File: config.mk
export PLATFORM = asap7
export DESIGN_NAME = regfile_access_seq
export DESIGN_NICKNAME = d
export VERILOG_FILES = /design/src/rtl/regfile_access_seq.sv
export SDC_FILE = /design/constraint.sdc
export NUM_CORES = 1
export LEC_CHECK = 0
export ABC_CLOCK_PERIOD_IN_PS = 339
export BUFFER_PORTS_ARGS = -buffer_cell BUFx2_ASAP7_75t_R
export CORE_ASPECT_RATIO = 0.5
export CORE_UTILIZATION = 40
export CORNER = TC
export DETAILED_ROUTE_END_ITERATION = 6
export PLACE_DENSITY = 0.69
export SLEW_MARGIN = 20
export SYNTH_ARGS = -nofsm -noshare
export SYNTH_HDL_FRONTEND = slang
export SYNTH_SLANG_ARGS = --single-unit
File: constraint.sdc
# times in ps, capacitances in fF
create_clock -name clock -period 339 [get_ports clock]
set_input_delay 16.95 -clock clock [delete_from_list [all_inputs] [get_ports clock]]
set_output_delay 16.95 -clock clock [all_outputs]
set_load 1 [all_outputs]
File: src/rtl/regfile_access_seq.sv
// Request sequencer for the 16-bit register file: word-level WRITE/READ/INC/DEC onto byte-wide file ports.
// Optional feature macro REGSEQ_RESP_HOLD_EN adds rsp_ready backpressure on the response.
module regfile_access_seq #(
    parameter int NUM_REGS = 5,
    parameter int PC_INDEX = 4
) (
    input  logic        clock,
    input  logic        reset,
`ifdef REGSEQ_RESP_HOLD_EN
    input  logic        rsp_ready,
`endif
    input  logic        req_valid,
    output logic        req_ready,
    input  logic [1:0]  req_op,
    input  logic [2:0]  req_reg,
    input  logic [15:0] req_data,
    output logic        rsp_valid,
    output logic [15:0] rsp_data,
    output logic        rsp_err,
    input  logic [15:0] rf_data_in,
    output logic [7:0]  rf_data_out,
    output logic [4:0]  rf_rn_in,
    output logic [4:0]  rf_rn_out,
    output logic        rf_we,
    output logic        rf_change_pc,
    output logic        rf_inc_pc
);

    localparam logic [1:0] OP_WRITE = 2'b00;
    localparam logic [1:0] OP_READ  = 2'b01;
    localparam logic [1:0] OP_INC   = 2'b10;
    localparam logic [1:0] OP_DEC   = 2'b11;
    localparam logic [2:0] PC_IDX   = 3'(PC_INDEX);
    localparam logic [3:0] REG_LIM  = 4'(NUM_REGS);

    typedef enum logic [2:0] {
        IDLE,
        FETCH,
        WR_LO,
        WR_HI,
        PC_STEP,
        RESP
    } state_t;

    state_t      state, next_state;
    logic [1:0]  op_q;
    logic [2:0]  reg_q;
    logic [15:0] value_q, value_next;

    assign req_ready = (state == IDLE);
    assign rsp_valid = (state == RESP);

    always_comb begin
        next_state   = state;
        value_next   = value_q;
        rf_data_out  = 8'h00;
        rf_rn_in     = 5'b00000;
        rf_rn_out    = 5'b00000;
        rf_we        = 1'b0;
        rf_change_pc = 1'b0;
        rf_inc_pc    = 1'b0;
        case (state)
            IDLE: begin
                if (req_valid) begin
                    if ({1'b0, req_reg} >= REG_LIM) begin
                        next_state = RESP;
                        value_next = 16'h0000;
                    end else begin
                        case (req_op)
                            OP_WRITE: begin
                                next_state = WR_LO;
                                value_next = req_data;
                            end
                            OP_READ: next_state = FETCH;
                            default: next_state = (req_reg == PC_IDX) ? PC_STEP : FETCH;
                        endcase
                    end
                end
            end
            FETCH: begin
                rf_rn_out = {2'b10, reg_q};
                case (op_q)
                    OP_INC: begin
                        value_next = rf_data_in + 16'd1;
                        next_state = WR_LO;
                    end
                    OP_DEC: begin
                        value_next = rf_data_in - 16'd1;
                        next_state = WR_LO;
                    end
                    default: begin
                        value_next = rf_data_in;
                        next_state = RESP;
                    end
                endcase
            end
            WR_LO: begin
                rf_we       = 1'b1;
                rf_rn_in    = {2'b00, reg_q};
                rf_data_out = value_q[7:0];
                next_state  = WR_HI;
            end
            WR_HI: begin
                rf_we       = 1'b1;
                rf_rn_in    = {2'b01, reg_q};
                rf_data_out = value_q[15:8];
                next_state  = RESP;
            end
            PC_STEP: begin
                rf_we        = 1'b1;
                rf_change_pc = 1'b1;
                rf_inc_pc    = (op_q == OP_INC);
                rf_rn_out    = {2'b10, PC_IDX};
                value_next   = (op_q == OP_INC) ? rf_data_in + 16'd1 : rf_data_in - 16'd1;
                next_state   = RESP;
            end
            RESP: begin
`ifdef REGSEQ_RESP_HOLD_EN
                if (rsp_ready)
                    next_state = IDLE;
`else
                next_state = IDLE;
`endif
            end
            default: next_state = IDLE;
        endcase
        // A reset cycle must not let a pending write reach the file (half-written register stays as-is).
        if (!reset) begin
            rf_data_out  = 8'h00;
            rf_rn_in     = 5'b00000;
            rf_rn_out    = 5'b00000;
            rf_we        = 1'b0;
            rf_change_pc = 1'b0;
            rf_inc_pc    = 1'b0;
        end
    end

    // The only IDLE->RESP path is the bad-register one, so that transition alone sets rsp_err.
    always_ff @(posedge clock) begin
        if (!reset) begin
            state    <= IDLE;
            op_q     <= 2'b00;
            reg_q    <= 3'b000;
            value_q  <= 16'h0000;
            rsp_data <= 16'h0000;
            rsp_err  <= 1'b0;
        end else begin
            state   <= next_state;
            value_q <= value_next;
            if (state == IDLE && req_valid) begin
                op_q  <= req_op;
                reg_q <= req_reg;
            end
            if (next_state == RESP && state != RESP) begin
                rsp_data <= value_next;
                rsp_err  <= (state == IDLE);
            end
        end
    end

endmodule

Word level (Yosys, flattened, before mapping) --
Cells that the tools add are included.
Operators by class: add/subtract/negate cells 2, order comparisons 1, equal/unequal tests 11, mux-type cells 24, reductions and logical operators 7
Operators with widths (count):
- $mux 16 | 4
- $pmux 16 s3 | 1
- $pmux 16 s2 | 1
- $add 16x1->16 const B | 1
- $pmux 8 s2 | 1
- $sub 16x1->16 const B | 1
- $eq 3x3->1 const B | 4
- $mux 3 | 4
- $pmux 3 s4 | 1
- $mux 5 | 2
- $pmux 5 s2 | 1
- $mux 8 | 1
- $pmux 4 s2 | 1
- $eq 3x2->1 const B | 2
- $mux 1 | 6
- $pmux 3 s2 | 1
- $eq 2x2->1 const B | 2
- $reduce_or 2->1 | 2
- $eq 3x1->1 const B | 1
- $ge 3x3->1 const B | 1
- $logic_not 3->1 | 1
- $ne 3x3->1 const B | 1
- $reduce_or 3->1 | 1
- $eq 2x1->1 const B | 1
- other kinds (2) | 3
Storage, ports and cells: bits in registers 41, logic and storage cells 51

Depth between registers and ports, before layout --
depth in word-level cells 8, depth in mapped cells 8, depth with buffers taken out 6

Least setup slack after synthesis --
Ideal clock, no wire load.
path type register to register, start register state[2], end register rsp_data[5], setup time 18.1 ps, arrival time 284.4 ps, data required time 320.9 ps, slack 36.4 ps, cell stages (with the launch flop) 9, buffers on the path 2, path through DFFHQNx1 > BUFx2 > XOR2x2 > AND4x1 > BUFx2 > AO21x1 > OA21x2 > OR3x1 > OA21x2
On the way: longest elaborated chain between the ends 5, elaborated cells on any way between the ends 12, those cells by class eq/ne: 6; mux: 3; reduce/logical: 3
RTL lines:
- start: declaration | RTL line 45 | state_t state, next_state;
- start signal: assignment | RTL line 148 | state <= next_state;
- $eq 3x3->1 or $eq 3x2->1 (tied branches) | RTL line 62 | case (state)
- $reduce_or 2->1 (no line)
- $pmux 3 s4 | RTL line 62
- $eq 3x3->1 | RTL line 154 | if (next_state == RESP && state != RESP) begin
- $logic_and 1x1->1 | RTL line 154
- end signal: assignment | RTL line 155 | rsp_data <= value_next;
- end: declaration | RTL line 18 | output logic [15:0] rsp_data,
Several ways; a longest one is shown, not always the timed one. A chain may end at the register's enable or synchronous reset.

Worst setup path after layout --
start register state[0], end output port rf_rn_out[2]
On the way: longest elaborated chain between the ends 3, elaborated cells on any way between the ends 4, those cells by class eq/ne: 2; mux: 2
RTL lines:
- $eq 3x3->1 or $eq 3x1->1 (tied branches) | RTL line 62
- $pmux 5 s2 (*) | RTL line 62
- $mux 5 (*) | RTL line 128 | if (!reset) begin
- end: declaration | RTL line 23 | output logic [4:0] rf_rn_out,
Mark *: on every way between the ends. The rest lies on a longest branch, timed or not.

==> Flow_metrics.wiki <==
{| class="wikitable"
! Metric !! Value
|-
| Result of the run || finished, final reports clean
|-
| Post-synthesis cell type with the largest combined area || DFFHQNx1
|-
| Endpoint arrival time on the critical path || between 300 and 400 ps
|-
| Total congestion overflow || 0
|-
| Max Cap Viol || 0
|-
| VDD IR-drop max || about 4800 uV
|-
| Required time of the critical path || 322 ps
|-
| Origin of the worst setup path || state[0]
|-
| Antenna Diode Count || 0
|-
| Synthesis-stage register bit count || 41
|-
| Setup violations, final || 0
|-
| Share of total power consumed by net switching || between 30% and 40%
|-
| Worst min-delay path category || primary input to register
|-
| P_leak || 49.2 nW
|-
| Number of detailed-route iterations in the first pass || 3
|-
| Clock network fraction of design power || around a fifth
|-
| Post-route cell area || 52.7 sq um
|-
| Count of placed standard cells in the final layout, fillers left out || 510
|-
| Crit path time final || 325 ps
|-
| Highest Clock Rate || between 3000 and 4000 MHz
|-
| Number of top-level design ports || 80
|-
| Last element of the critical path || rf_rn_out[2]
|-
| Share of total power in combinational logic || a little under half
|-
| Die boundary height || approximately 9.5 um
|-
| Number of buffers inserted during clock tree synthesis || 5
|-
| Overall routed net length || approximately 1200 um
|-
| Type of element capturing the critical path || primary output
|-
| Setup clock skew after layout || approximately 3.6 ps
|-
| Vias per std cell || 7.76
|-
| Number of buffers on the longest clock path || 2
|-
| Dominant cells by area after synthesis || DFFHQNx1, OA21x2, AND2x2
|-
| Final Hold Violating Endpoints || 0
|-
| Sequential share of power || between 30% and 40%
|-
| Cell count after placement || around 500
|-
| Worst slew margin relative to its limit || a little over 70%
|-
| Final-layout fill cell count || between 600 and 700
|-
| CTS root buffer || BUFx4
|-
| Critical path start-end classification || register to primary output
|-
| Final-stage net count || 495
|-
| Total internal power || 0.442 mW
|-
| Wire length of the first global-routing pass || about 1800 um
|-
| Cell depth of the worst hold path || 3
|-
| Total cell area at the placement stage || 51.0 sq um
|-
| Primary flip-flop cell chosen by synthesis mapping || DFFHQNx1
|-
| Post-Route Utilization || about 48%
|-
| Num Clock Sinks || slightly above 40
|-
| Final total negative setup slack || 0 ps
|-
| Post-synth top area share || between 20% and 30%
|-
| Critical path fanouts, max || 9
|-
| Count of unique library cells instantiated by Yosys || 39
|-
| Most frequent cells after synthesis || INVx1, DFFHQNx1, OA21x2
|-
| Buffers on Ports || 77
|-
| Gp weighted congestion || roughly 0.58
|-
| Switching pwr || roughly 0.22 mW
|-
| Violation count after the first detailed-routing iteration || ~130
|-
| Standard-cell row count || 27
|-
| Synth-to-layout area growth || 17.3%
|-
| Largest net degree at the start of global routing || 26
|-
| Effective utilization at floorplan || 41.2%
|-
| H-tree levels || 2
|-
| Clock latency of the later-clocked register in the worst-skew pair || between 50 and 60 ps
|-
| Reg-to-reg slack, setup || approximately 17 ps
|-
| Total power density per cell area || ~13,000 nW/um^2
|-
| Worst-Margin Slew || just under 90 ps
|-
| Post-synthesis sequential area ratio || between 20% and 30%
|-
| Unrepaired setup endpoints after global routing || false
|-
| FF-to-FF path depth || 6
|-
| Residual antenna-violating net count after detailed routing || 0
|-
| Period utilisation layout || just under 100%
|-
| Share of post-route cells with drive strength above 1 || between 50% and 60%
|-
| Width of the die || 17.0 um
|-
| Number of global-route vias before repair || roughly 3,400
|-
| Overall via count from detail_route || slightly below 4,000
|-
| Worst reg2reg path startpoint || state[0]
|-
| WL per Instance || roughly 2.3 um
|-
| Summed instance area of the synthesized netlist || roughly 45 sq um
|-
| Worst path max stage delay || around 80 ps
|-
| All-layer global routing usage || between 8 and 9%
|-
| Share of flip-flops with an asynchronous set or reset after synthesis || 0%
|-
| HPWL after DPL || 927 um
|-
| Synthesis Warnings || 1
|-
| Gate count of the mapped netlist || between 300 and 400
|-
| Die area || ~160 sq um
|-
| Remaining routing DRC violations || 0
|-
| CP Cell Sequence || INVx2, AND3x1, BUFx3, AO21x1, AND2x2, BUFx2
|-
| Least setup slack across all paths after layout || ~14 ps
|-
| Number of pins exceeding their max-slew limit in the final report || 0
|-
| Pre-CTS WS || 9.77 ps
|-
| Core Region || roughly 110 sq um
|-
| Post-Syn Area per Cell || 0.117 sq um
|-
| CTS clk-pin slew, worst paths || ~25 ps
|-
| TritonCTS clock tree || built
|-
| Worst R2R End || rsp_data[13]
|-
| Kind of start point of the critical path || register
|-
| Top-count cell post-synth || INVx1
|-
| Highest-delay cell along the critical path || DFFHQNx1
|}
## flip-flops by register name (all words and copies together), names as in the netlist
signal    cells
op_q          2
rsp_data     16
rsp_err       1
reg_q         3
state         3
value_q      16
## critical path: cells and delay by family (launching register included)
kind / cells / cell delay (ps)
simple gates: 2 / 70
buf+inv: 3 / 83
compound gates: 1 / 20
flops: 1 / 78
## cell usage in the layout (no fill, tap or decap), drive strengths merged, types with 3 or more instances in the layout
master  instances
AND2           33
AND3           25
AND4            8
AO21           18
AO221          12
AO222           5
AO32            9
AOI21           4
BUF           104
DFFHQN         41
INV            51
NAND2          17
NOR2            5
OA21           37
OA211          19
OA31            3
OAI21           3
OR2            10
OR3            14
OR4             4
XNOR2          11
XOR2            9
## stage by stage
step	hold WS, ps	power, mW
floorplan	32.2	0.464
global placement	56.0	0.535
detailed placement	55.5	0.537
CTS	3.85	0.661
global route	3.63	0.681
finish	5.61	0.662
## power groups by stage
stage	registers, mW	logic, mW	clock network (mW)
6_report	0.221	0.312	0.129
3_5_place_dp	0.228	0.309	0
5_1_grt	0.223	0.326	0.133
3_3_place_gp	0.227	0.307	0
4_1_cts	0.221	0.310	0.130
2_1_floorplan	0.225	0.238	0
## cell type report
type                       instances  area (sq um)  share of cell area [%]
clock buffer                       8          1.36                    2.57
timing repair buffer              96          7.32                    13.9
multi-input combinational        258          28.2                    53.5
tie                                2        0.0875                   0.166
inverter                          51          2.25                    4.26
sequential                        41          12.0                    22.7
tap                               54          1.57                    2.99
## per-layer routing
layer	part of all wire, %	track usage (%)	routed length [um]
M6	0	0	0
M7	0	0	0
M4	12	2.37	139
M3	39	14.2	462
M5	3.6	2.36	42
M2	45	24.2	535
## worst min path at each step
stage	start	slack [ps]	to
2_1_floorplan	reset	32	value_q[9]
3_3_place_gp	rsp_err	56	rsp_err
3_5_place_dp	rsp_err	55	rsp_err
4_1_cts	req_data[0]	4	value_q[0]
5_1_grt	req_data[0]	4	value_q[0]
6_report	req_data[0]	6	value_q[0]
## what timing repair did
action | in CTS | in global routing
setup endpoints to repair | 0 | 1
hold buffers | 5 | 0
gates resized for setup | 0 | 1
hold endpoints to repair | 5 | 0
setup buffers | 0 | 0
## logic make-up after synthesis
logic type	share of synthesized area, %
other	0.0973
XOR/XNOR	7.20
flip-flops	26.6
AND/OR/NAND/NOR	25.0
AO/OA/AOI/OAI	30.6
buffers and inverters	10.6
(Power assumes the default switching activity.)
